==> src/rtl/layer1_pkg.sv <==
// layer1_pkg: shared types, constants and dimension helpers for the layer-1 controllers
package layer1_pkg;
  typedef enum logic [1:0] {IDLE, RUN, DONE} state_t;
  localparam int K = 3;
  function automatic int out_dim(input int in, input int stride);
    return (in - K) / stride + 1;
  endfunction
  function automatic int cw(input int n);
    return n > 1 ? $clog2(n) : 1;
  endfunction
endpackage

==> src/rtl/conv_addr_l1.sv <==
// conv_addr_l1: feature-map and weight read addresses for one kernel tap
module conv_addr_l1 #(
  parameter int IN_W   = 16,
  parameter int STRIDE = 1,
  parameter int ADDR_W = 8,
  parameter int CW     = 4,
  parameter int RW     = 4
) (
  input  logic [RW-1:0]     row,
  input  logic [CW-1:0]     col,
  input  logic [1:0]        i,
  input  logic [1:0]        j,
  output logic [ADDR_W-1:0] fm_addr,
  output logic [3:0]        w_addr
);
  assign fm_addr = ADDR_W'((32'(row) * 32'(STRIDE) + 32'(i)) * 32'(IN_W) + 32'(col) * 32'(STRIDE) + 32'(j));
  assign w_addr  = 4'(i) * 4'd3 + 4'(j);
endmodule

==> src/rtl/conv_loop_ctrl_l1.sv <==
// conv_loop_ctrl_l1: layer-1 convolution loop nest (kernel row, output column, output row)
module conv_loop_ctrl_l1
  import layer1_pkg::*;
#(
  parameter  int IN_W   = 16,
  parameter  int IN_H   = 16,
  parameter  int STRIDE = 1,
  parameter  int ADDR_W = 8,
  localparam int OUT_W  = out_dim(IN_W, STRIDE),
  localparam int OUT_H  = out_dim(IN_H, STRIDE),
  localparam int CW     = cw(OUT_W),
  localparam int RW     = cw(OUT_H)
) (
  input  logic              clk,
  input  logic              rst,
  input  logic              start,
  input  logic [1:0]        j,
  input  logic              j_zero,
  output logic              temp_zero,
  output logic [1:0]        i,
  output logic [CW-1:0]     col,
  output logic [RW-1:0]     row,
  output logic [ADDR_W-1:0] fm_addr,
  output logic [3:0]        w_addr,
  output logic              acc_clr,
  output logic              acc_valid,
  output logic              busy,
  output logic              done
);
  state_t        r_state, w_nxt;
  logic [1:0]    r_i;
  logic [CW-1:0] r_col;
  logic [RW-1:0] r_row;
  logic          r_acc_valid;
  logic          w_run, w_launch, w_tap8, w_col_last, w_row_last;
  always_comb begin
    w_run      = r_state == RUN;
    w_launch   = r_state == IDLE && start;
    w_tap8     = w_run && j_zero && r_i == 2'd2;
    w_col_last = r_col == CW'(OUT_W - 1);
    w_row_last = r_row == RW'(OUT_H - 1);
    w_nxt      = w_launch ? RUN :
                 (w_tap8 && w_col_last && w_row_last) ? DONE :
                 (r_state == DONE) ? IDLE : r_state;
  end
  // Counters wrap fully on the final tap so a finished frame leaves them at zero.
  always_ff @(posedge clk or negedge rst) begin
    if (!rst) begin
      r_state     <= IDLE;
      r_i         <= 2'd0;
      r_col       <= '0;
      r_row       <= '0;
      r_acc_valid <= 1'b0;
    end else begin
      r_state     <= w_nxt;
      r_acc_valid <= w_tap8;
      if (w_launch) begin
        r_i   <= 2'd0;
        r_col <= '0;
        r_row <= '0;
      end else if (w_run && j_zero) begin
        r_i <= (r_i == 2'd2) ? 2'd0 : r_i + 2'd1;
        if (r_i == 2'd2) begin
          r_col <= w_col_last ? '0 : r_col + CW'(1);
          if (w_col_last) r_row <= w_row_last ? '0 : r_row + RW'(1);
        end
      end
    end
  end
  conv_addr_l1 #(.IN_W(IN_W), .STRIDE(STRIDE), .ADDR_W(ADDR_W), .CW(CW), .RW(RW)) u_addr (
    .row(r_row), .col(r_col), .i(r_i), .j(j), .fm_addr(fm_addr), .w_addr(w_addr)
  );
  assign temp_zero = !w_run;
  assign busy      = w_run;
  assign done      = r_state == DONE;
  assign acc_valid = r_acc_valid;
  assign acc_clr   = w_run && r_i == 2'd0 && j == 2'd0;
  assign i         = r_i;
  assign col       = r_col;
  assign row       = r_row;
endmodule

==> config.mk <==
export PLATFORM = ihp-sg13g2
export DESIGN_NAME = conv_loop_ctrl_l1
export DESIGN_NICKNAME = d
export VERILOG_FILES = /design/src/rtl/layer1_pkg.sv /design/src/rtl/conv_addr_l1.sv /design/src/rtl/conv_loop_ctrl_l1.sv
export SDC_FILE = /design/constraint.sdc
export NUM_CORES = 1
export LEC_CHECK = 0
export BUFFER_PORTS_ARGS = -buffer_cell sg13g2_buf_2
export CAP_MARGIN = 25
export CORE_ASPECT_RATIO = 1.5
export CORE_MARGIN = 22
export CORE_UTILIZATION = 23
export CTS_BUF_LIST = sg13g2_buf_8
export DETAILED_ROUTE_END_ITERATION = 10
export GPL_TIMING_DRIVEN = 1
export HOLD_SLACK_MARGIN = 0.06
export PLACE_DENSITY = 0.49
export RECOVER_POWER = 50
export SLEW_MARGIN = 10
export SYNTH_ARGS = -nofsm -noshare
export SYNTH_HDL_FRONTEND = slang
export SYNTH_HIERARCHICAL = 1
export SYNTH_SLANG_ARGS = --single-unit
==> constraint.sdc <==
create_clock -name clk -period 1.1 [get_ports clk]
set_input_delay 0.11 -clock clk [delete_from_list [all_inputs] [get_ports clk]]
set_output_delay 0.11 -clock clk [all_outputs]
set_load 0.1 [all_outputs]
# Word-level counts from Yosys, hierarchy flattened
# Index checks and enable logic that the tools add are counted.
# Widths: inputs -> output; s select.
# word_totals
ff_bits	13
elab_cells	50
input_bits	6
# classes
eq_ne	5
n_mux	15
n_addsub	7
mul	1
n_reduce_logical	17
# op_table
cell	n
$mux 4	9
$mux 2	6
$add 4x1->4 const B	2
$add 4x2->4	2
$add 8x2->8	1
$add 8x4->8	1
$eq 4x4->1 const B	2
$logic_and 1x1->1	7
$logic_not 2->1	3
$reduce_bool 2->1	3
$eq 2x2->1 const B	2
$mul 2x2->4 const B	1
$reduce_and 3->1	1
$reduce_bool 3->1	1
$add 2x1->2 const B	1
$eq 2x1->1 const B	1
$reduce_and 2->1	1
$logic_not 1->1	1

# Logic depth before layout (Yosys ltp)
# Gate-level depths: netlist (run 1).
# logic_depth
depth_word	7
ltp_mapped	6
ltp_nobuf	5

# Hierarchy
# Netlist (run 1), hierarchy kept.
# modules_own_cells
module	seq_area_each_um2	instances	area_per_inst_um2	cells_per_inst
conv_loop_ctrl_l1	636.9	1	1228.3	76
conv_addr_l1	0.0	1	509.7	47

# Worst setup path after synthesis (run 1)
# OpenSTA, ideal clock, no wires.
# synth_path
path_type	reg-to-output
startpoint	register r_state[0]
endpoint	output port acc_clr
path_buffers	0
stages_incl_launch_ff	3
path_slack_ns	-1.166
arrival_time_ns	2.156
required_ns	0.990
path_cell_list	dfrbpq_1 nand2b_1 nor4_1
# synth_between
elab_chain_cells	3
# synth_lines
item	line_no	source
from (decl)	conv_loop_ctrl_l1.sv:30	state_t r_state, w_nxt;
from (signal assigned)	conv_loop_ctrl_l1.sv:55	r_state <= w_nxt;
$eq 2x1->1	conv_loop_ctrl_l1.sv:37	w_run = r_state == RUN;
$logic_and 1x1->1 (2 in a row)	conv_loop_ctrl_l1.sv:77	assign acc_clr = w_run && r_i == 2'd0 && j == 2'd0;
to (decl)	conv_loop_ctrl_l1.sv:25	output logic acc_clr,
# Every way passes these cells.

# Worst setup path in the final report (run 1)
# layout_path
startpoint	register r_col[1] (netlist: col[1])
endpoint	output port fm_addr[5]
# layout_between
elab_chain_cells	2
# layout_lines
item	line_no	source
from (decl)	conv_loop_ctrl_l1.sv:32	logic [CW-1:0] r_col;
from (signal assigned)	conv_loop_ctrl_l1.sv:64	r_col <= w_col_last ? '0 : r_col + CW'(1);
$add 8x4->8	conv_addr_l1.sv:16	assign fm_addr = ADDR_W'((32'(row) * 32'(STRIDE) + 32'(i)) * 32'(IN_W) + 32'(col) * 32'(STRIDE) + 32'(j));
$add 8x2->8	conv_addr_l1.sv:16	
to (decl)	conv_loop_ctrl_l1.sv:23	output logic [ADDR_W-1:0] fm_addr,
# Every way passes these cells.

==> out/results.ini, run 1 <==
[outcome]
status = complete, but fails checks
violations = setup timing

[global_routing]
grt_max_degree = 9
antenna_found_initial = 0
grt_pass1_wl_mm = 6.70
grt_use_total = 0.0364
grt_pass1_vias = 1023
overflow = 0

[final_layout]
syn_to_final_growth_pct = 55.8
n_antenna_cell = 0
layout_commonest_cell = buf_1
multi_input_area_sq_um = 1050
stdcell_count = 195
layout_common_cells = buf_1, buf_2, dfrbpq_2
nNetsFinal = 202
fillers = 481
utilization = 0.376
seqCellArea_sq_um = 657
drive_above_1_share = 0.328

[synth]
synth_mux_area_frac = 0.0324
synth_area_leaders = dfrbpq_1, xnor2_1, nand2_1, xor2_1, a21oi_1
synth-compound-area-share = 0.138
synthSimpleGateAreaFrac = 0.307
netlist.area_leader.share = 0.366
syn_inst = 123
synth_fp_nets = 129
ys_types = 30
yosysTopAreaCell = dfrbpq_1
synth_xor_area_frac = 0.109
avgSynthCellArea_sq_um = 14.1
ys_warn_count = 4
ys_ff_latch = 13
synth_area_sq_um = 1740
synth_ff_type = dfrbpq_1
seq_area_frac_synth = 0.366
synth_comb_area_leader = simple AND/OR/NAND/NOR gates

[worst_setup_path]
crit_chain = a22oi_1 > nor3_2 > buf_1 > nand2_1 > a221oi_1 > buf_2 > buf_16
r2r_start = col[2]
crit_family = buffers and inverters
worstPathMaxFanout = 3
rrSetupSlack_ns = 0.01
cp.required_ns = 0.99
slowest_stage = dfrbpq_2
crit_buf_inv = 3
cp-start-kind = flop
timing.rr.end = row[2]
critPathKind = flop to primary output
arrival_ns = 1.10
cp-startpoint = col[1]
max_stage_delay_ns = 0.20
ff2ff_path_depth = 6
end_kind = primary output

[cts]
htree_levels = 1
clockBufferDepth = 2
clkSlewWorstSetupHoldPaths_ns = 0.03
cts-buffers-inserted = 3
cts_root_buf = buf_8
hold_buffers = 0
cts_tree = done
clock-sinks = 13
clock_latency_ns = 0.13

[floorplanning]
start_util = 0.241
fp.coreArea_sq_um = 7200
die_y_um = 150
die_w_um = 115
tap_cells = 0
rows = 27
ios = 33
die-area_sq_um = 17300

[placement]
gp_congestion = 0.491
port_buffers = 32
place_inst = 177
dpl.hpwl_mm = 3.64

[pwr]
leakagePower_nw = 299
p_total_mw = 3.23
p_seq_frac = 0.256
power.share.combinational = 0.645
switching_share = 0.476
switchingPower_mw = 1.53
p_int_mw = 1.69
powerDensity_nw_per_um2 = 1190
clkPwrFrac = 0.098
ir_worst_vdd_v = 0.0120

[sta]
worst_slack_ns = -0.105
final-max-slew-violation-count = 0
skew_ns = 0.000687
fin_crit_sh = 1.10
slew_headroom = 0.827
final-setup-viol-count = 6
timing.fmax_mhz = 830
rsz0062_at_grt = yes
worst_slew_pin_slew_ns = 0.433
drv_fanout = 0
period_needed_ns = 1.21
hold_viol_final = 0
hold_slack_ns = 0.184

[routing]
drc = 0
first_pass_iters = 4
ant_nets = 0
routed_via_density = 5.41
drt_wl_total_mm = 4.45
post_drt_wl_per_cell_um = 22.8
num_vias = 1055
first_iter_violations = 48

[hold_path]
hold_end = i[1]
hold_start = j_zero
hold_depth = 3
hp-class = input pin to flop

[job]
max_cap_violations = 0

layer usage:
metal   GRT usage  vias up  wire length, um
Metal5          0        -                0
Metal4          0        0              108
Metal3     0.0465        9             1690
Metal2      0.106      471             2650
Metal1          -      575                -
layout make-up:
cell class,instances,area share
Multi-Input combinational cell,97,0.386
Inverter,10,0.0228
Timing Repair Buffer,71,0.320
Clock buffer,3,0.0261
Clock inverter,1,0.00201
Sequential cell,13,0.242
power groups by stage:
stage          Combinational [mW]  Clock [mW]  Sequential [mW]
2_1_floorplan                1.03           0             1.16
4_1_cts                      2.04       0.328            0.830
5_1_grt                      2.18       0.349            0.839
6_report                     2.08       0.318            0.826
3_3_place_gp                 1.94           0            0.838
3_5_place_dp                 1.95           0            0.841
flip-flops by register name (all words and copies together) (netlist names):
register / count
r_state: 2
i: 2
row: 4
col: 4
acc_valid: 1
timing repair:
item                                    4_1_cts  5_1_grt
endpoints found under the setup margin        8       14
cloned                                        0        0
setup buffers                                 9        5
gates resized for setup                       5        7
pin swaps                                    10        7
worst max path at each step:
stage | end | depth (start not counted)
floorplan | fm_addr[5] | 4
global placement | fm_addr[7] | 5
detailed placement | fm_addr[7] | 5
CTS | fm_addr[5] | 7
global route | fm_addr[7] | 5
finish | fm_addr[5] | 7
metrics by stage:
stage,setup slack (ns),area (sq um),TNS [ns]
final,-0.105,2710,-0.342
after global routing,-0.187,2710,-1.27
after CTS,-0.111,2650,-0.497
after detailed placement,0.00901,2480,0
after global placement,0.0147,2480,0
after floorplan,-0.793,1800,-4.49
cell usage after synthesis (3+ instances only):
master / instances
nand4_1: 4
inv_1: 10
nor2b_1: 4
nand3_1: 3
xnor2_1: 7
a21oi_1: 9
dfrbpq_1: 13
and2_1: 5
nand2b_1: 5
nor2_1: 10
a21o_1: 3
nand2_1: 12
o21ai_1: 8
a22oi_1: 3
xor2_1: 6
worst reg2reg max path: cells and delay by family, from the launching register on:
family,cells,stage delay [ns]
compound gates,1,0.07
buf+inv,2,0.31
flops,1,0.18
simple gates,3,0.41
logic make-up (layout without fill, tap and decap cells):
group / count (synthesis) / after routing
and+or+nand+nor: 57 / 57
muxes: 3 / 3
AOI/OAI and AO/OA: 24 / 24
buffers and inverters: 13 / 85
DFF: 13 / 13
xor gates and xnor gates: 13 / 13
No activity file was read; power rests on OpenSTA's default activity.
==> inputs of run 2 (changes only) <==
--- a/config.mk
+++ b/config.mk
@@ -10,7 +10,7 @@
 export CORE_ASPECT_RATIO = 1.5
 export CORE_MARGIN = 22
 export CORE_UTILIZATION = 23
-export CTS_BUF_LIST = sg13g2_buf_8
+export CTS_BUF_LIST = sg13g2_buf_4
 export DETAILED_ROUTE_END_ITERATION = 10
 export GPL_TIMING_DRIVEN = 1
 export HOLD_SLACK_MARGIN = 0.06
==> out/results.ini, run 2 (same netlist as run 1, synthesis figures left out) <==
[outcome]
status = complete, but fails checks
violations = setup timing

[final_layout]
fillers = 484  ; +0.62%
seqCellArea_sq_um = 657  ; unchanged
multi_input_area_sq_um = 1050  ; unchanged
stdcell_area_sq_um = 2680  ; -1.2%
layout_common_cells = buf_1, buf_2, dfrbpq_2
stdcell_count = 190  ; -2.6%
layout_commonest_cell = buf_1
syn_to_final_growth_pct = 54.0
n_antenna_cell = 0  ; unchanged
nNetsFinal = 197  ; -2.5%
drive_above_1_share = 0.342  ; +0.0139

[worst_setup_path]
crit_chain = a22oi_1 > nor3_2 > buf_1 > nand2_1 > a221oi_1 > buf_2 > buf_16
crit_buf_inv = 3  ; unchanged
arrival_ns = 1.16  ; +0.06 ns
cp-start-kind = flop
worstPathMaxFanout = 3  ; unchanged
slowest_stage = dfrbpq_2
crit_family = buffers and inverters
cp.required_ns = 0.99  ; about the same
end_kind = primary output
max_stage_delay_ns = 0.21  ; about the same
critPathKind = flop to primary output

[floorplanning]
die_w_um = 115  ; unchanged
start_util = 0.241  ; unchanged
tap_cells = 0  ; unchanged
fp.coreArea_sq_um = 7200  ; unchanged
die_y_um = 150  ; unchanged
ios = 33  ; unchanged
die-area_sq_um = 17300  ; unchanged
rows = 27  ; unchanged

[sta]
tns_ns = -0.781  ; -0.439 ns
slew_headroom = 0.827  ; about the same
final-max-slew-violation-count = 0  ; unchanged
worst_slack_ns = -0.168  ; -0.0626 ns
timing.fmax_mhz = 789  ; -4.9%
drv_fanout = 0  ; unchanged
worst_slew_pin_slew_ns = 0.433  ; +0.0000172 ns
final-setup-viol-count = 11  ; +5
hold_viol_final = 0  ; unchanged
skew_ns = 0.00140  ; +0.000711 ns
period_needed_ns = 1.27  ; +0.0626 ns
rsz0062_at_grt = yes
fin_crit_sh = 1.15  ; +0.0569

[placement]
post-place-ws_ns = 0.00901  ; unchanged
dpl.hpwl_mm = 3.64  ; unchanged
dpl_cell_area_sq_um = 2480  ; unchanged
port_buffers = 32  ; unchanged
gp_congestion = 0.491  ; unchanged
place_inst = 177  ; unchanged

[pwr]
leakagePower_nw = 301  ; +0.55%
ir_worst_vdd_v = 0.0112  ; -7.1%
powerDensity_nw_per_um2 = 1190  ; -0.52%
p_total_mw = 3.17  ; -1.7%

[routing]
drt_wl_total_mm = 4.42  ; -0.63%
ant_nets = 0  ; unchanged
first_pass_iters = 3  ; -1
post_drt_wl_per_cell_um = 23.3  ; +2.0%
num_vias = 1026  ; -2.7%
drc = 0  ; unchanged
routed_via_density = 5.40  ; -0.19%
first_iter_violations = 49  ; +2.1%

[cts]
cts_root_buf = buf_4
htree_levels = 1  ; unchanged
clockBufferDepth = 2  ; unchanged
clkSlewWorstSetupHoldPaths_ns = 0.05  ; +0.02 ns
cts-buffers-inserted = 3  ; unchanged
hold_buffers = 0  ; unchanged
cts_tree = done
clock-sinks = 13  ; unchanged
clock_latency_ns = 0.18  ; +0.05 ns

[global_routing]
grt_pass1_vias = 1016  ; -0.68%
grt_max_degree = 9  ; unchanged
grt_use_total = 0.0360  ; -0.000368
grt_pass1_wl_mm = 6.64  ; -0.87%
antenna_found_initial = 0  ; unchanged
overflow = 0  ; unchanged

[job]
max_cap_violations = 0  ; unchanged

[hold_path]
hp-class = input pin to flop

==> run 2: cell count changes in the layout (fill, tap and decap cells not counted) <==
cell,change
buf_1,-6
buf_8,-1
buf_4,+3
buf_2,-1
==> run 2: metrics by stage <==
step,hold WS (ns),util
3_3_place_gp,0.304,0.345
3_5_place_dp,0.318,0.345
6_report,0.131,0.372
4_1_cts,0.127,0.364
2_1_floorplan,0.207,-
5_1_grt,0.133,0.372
==> run 2: worst paths after layout <==
check,from,endpoint,slack (ns),cells after the start
min in group asynchronous,rst,col[1],0.23,1
worst min-delay path,j_zero,i[1],0.13,3
max in group asynchronous,rst,row[3],0.57,2
worst max register to register,i[1],row[2],-0.01,7
worst max-delay path,col[1],fm_addr[5],-0.17,7
worst min register to register,r_state[1],r_state[1],0.33,2
==> run 2: layout make-up <==
| type | instances | share of cell area |
|---|---|---|
| clock inverter | 1 | 0.00203 |
| multi-input combinational | 97 | 0.391 |
| inverter | 10 | 0.0231 |
| timing repair buffer | 66 | 0.322 |
| sequential | 13 | 0.245 |
| clock buffer | 3 | 0.0163 |
==> run 2: worst reg2reg max path: cells and delay by family, from the launching register on <==
family                 cells  stage delay [ns]
buffers and inverters      3             0.33
AO/OA/AOI/OAI              1             0.07
AND/OR/NAND/NOR            3             0.38
flip-flops                 1             0.22
==> run 2: routing by layer <==
layer	wire (um)	vias to the layer above	global-route usage
Metal1	-	564	-
Metal2	2750	460	0.103
Metal3	1660	2	0.0475
Metal4	7	0	0
Metal5	0	-	0
==> run 2: power breakdown <==
group	total (mW)	internal, mW	switching [mW]
clock	0.208	0.103	0.104
combinational	2.14	0.765	1.37
sequential	0.825	0.769	0.0555
==> run 2: timing repair <==
item,CTS,global route
pin swaps,10,4
setup buffers,8,1
endpoints found under the setup margin,10,19
endpoints found under the hold margin,0,0
resized for setup,7,11
==> inputs of run 3 (changes only) <==
--- a/config.mk
+++ b/config.mk
@@ -14,7 +14,7 @@
 export DETAILED_ROUTE_END_ITERATION = 10
 export GPL_TIMING_DRIVEN = 1
 export HOLD_SLACK_MARGIN = 0.06
-export PLACE_DENSITY = 0.49
+export PLACE_DENSITY = 0.5
 export RECOVER_POWER = 50
 export SLEW_MARGIN = 10
 export SYNTH_ARGS = -nofsm -noshare
==> out/results.ini, run 3 (same netlist as run 1, synthesis figures left out) <==
[outcome]
status = complete, but fails checks
violations = setup timing

[pwr]
p_total_mw = 3.33  ; +5.1%
leakagePower_nw = 293  ; -2.6%
powerDensity_nw_per_um2 = 1160  ; -2.0%
ir_worst_vdd_v = 0.00568  ; -49%

[worst_setup_path]
cp-start-kind = flop
crit_family = compound AO/OA/AOI/OAI gates
arrival_ns = 1.18  ; +0.02 ns
crit_buf_inv = 1  ; -2
rrSetupSlack_ns = -0.08  ; -0.07 ns
end_kind = primary output
crit_chain = a22oi_1 > o21ai_1 > and4_1 > xnor2_1 > buf_16
cp.required_ns = 0.99  ; about the same
worstPathMaxFanout = 4  ; +1
timing.rr.end = row[2]
critPathKind = flop to primary output
slowest_stage = dfrbpq_2
max_stage_delay_ns = 0.22  ; about the same
ff2ff_path_depth = 8  ; +1
r2r_start = col[1]

[job]
max_cap_violations = 0  ; unchanged

[cts]
cts_root_buf = buf_4
clock_latency_ns = 0.17  ; about the same
clockBufferDepth = 2  ; unchanged
clock-sinks = 13  ; unchanged
cts_tree = done
hold_buffers = 0  ; unchanged
cts-buffers-inserted = 3  ; unchanged
clkSlewWorstSetupHoldPaths_ns = 0.05  ; about the same
htree_levels = 1  ; unchanged

[final_layout]
layout_common_cells = buf_1, buf_2, dfrbpq_2
syn_to_final_growth_pct = 65.1
utilization = 0.399  ; +0.0270
layout_commonest_cell = buf_1
nNetsFinal = 210  ; +6.6%
stdcell_area_sq_um = 2870  ; +7.3%
n_antenna_cell = 0  ; unchanged
drive_above_1_share = 0.365  ; +0.0224

[floorplanning]
die_w_um = 115  ; unchanged
start_util = 0.241  ; unchanged
die-area_sq_um = 17300  ; unchanged
ios = 33  ; unchanged
tap_cells = 0  ; unchanged
die_y_um = 150  ; unchanged
rows = 27  ; unchanged
fp.coreArea_sq_um = 7200  ; unchanged

[sta]
timing.fmax_mhz = 777  ; -1.4%
drv_fanout = 0  ; unchanged
final-setup-viol-count = 11  ; unchanged
tns_ns = -0.836  ; -0.0553 ns
rsz0062_at_grt = yes
hold_slack_ns = 0.125  ; -0.00590 ns
hold_viol_final = 0  ; unchanged
worst_slack_ns = -0.186  ; -0.0183 ns
slew_headroom = 0.827  ; about the same
final-max-slew-violation-count = 0  ; unchanged
fin_crit_sh = 1.17  ; +0.0166
skew_ns = 0.00227  ; +0.000872 ns
worst_slew_pin_slew_ns = 0.433  ; -0.000223 ns
period_needed_ns = 1.29  ; +0.0183 ns

[routing]
post_drt_wl_per_cell_um = 22.9  ; -1.4%
num_vias = 1092  ; +6.4%
drc = 0  ; unchanged
ant_nets = 0  ; unchanged
drt_wl_total_mm = 4.65  ; +5.3%
routed_via_density = 5.38  ; -0.38%
first_pass_iters = 4  ; +1
first_iter_violations = 81  ; +65%

[global_routing]
grt_use_total = 0.0350  ; -0.000980
overflow = 0  ; unchanged
grt_pass1_vias = 993  ; -2.3%
grt_pass1_wl_mm = 6.49  ; -2.2%
grt_max_degree = 9  ; unchanged
antenna_found_initial = 0  ; unchanged

[placement]
dpl.hpwl_mm = 3.60  ; -1.0%
dpl_cell_area_sq_um = 2470  ; -0.29%
port_buffers = 32  ; unchanged
gp_congestion = 0.503  ; +2.4%

[hold_path]
hold_depth = 3  ; unchanged
hold_end = i[1]
hold_start = j_zero
hp-class = input pin to flop

[run 3: cell count changes in the layout (fill, tap and decap cells not counted), sizes merged]
| cell | delta |
|---|---|
| buf | +13 |
[run 3: worst min-delay path, stage by stage]
cell	delay, ns
buf_2	0.06
nand4_1	0.04
a21oi_1	0.05
[run 3: layer usage]
| layer | up-vias | routed length, um | GRT usage |
|---|---|---|---|
| Metal1 | 589 | - | - |
| Metal2 | 487 | 2930 | 0.103 |
| Metal3 | 16 | 1660 | 0.0443 |
| Metal4 | 0 | 64 | 0 |
| Metal5 | - | 0 | 0 |
[run 3: worst max-delay path by stage]
stage | endpoint | cells past startpoint | from | slack, ns
after floorplan | fm_addr[5] | 4 | col[1] | -0.79
after global placement | fm_addr[7] | 5 | row[0] | 0.02
after detailed placement | fm_addr[5] | 7 | col[1] | -0.01
after CTS | fm_addr[5] | 7 | col[1] | -0.19
after global routing | fm_addr[5] | 8 | col[1] | -0.24
final | fm_addr[7] | 5 | i[1] | -0.19
[run 3: stage by stage]
step                instances  setup WS [ns]
floorplan                 123         -0.793
global placement          176         0.0164
detailed placement        176        -0.0138
CTS                       189         -0.189
global route              203         -0.235
finish                    203         -0.186
[run 3: where the power goes]
| group | total (mW) | internal (mW) | switching, mW |
|---|---|---|---|
| Clock | 0.199 | 0.103 | 0.0951 |
| Sequential | 0.819 | 0.769 | 0.0501 |
| Combinational | 2.32 | 0.887 | 1.43 |
| Total | 3.33 | 1.76 | 1.57 |
[run 3: layout make-up]
type | count | area [sq um]
fill | 467 | 4330
clock buffer | 3 | 43.5
timing repair buffer | 79 | 1030
sequential | 13 | 655
multi-input combinational | 97 | 1080
inverter | 10 | 61.7
clock inverter | 1 | 5.44
[run 3: timing repair]
action                     in CTS  in global routing
setup buffers                   9                 15
pin swaps                      14                 17
cloned                          0                  0
resized for setup              16                 16
setup endpoints to repair      11                 18
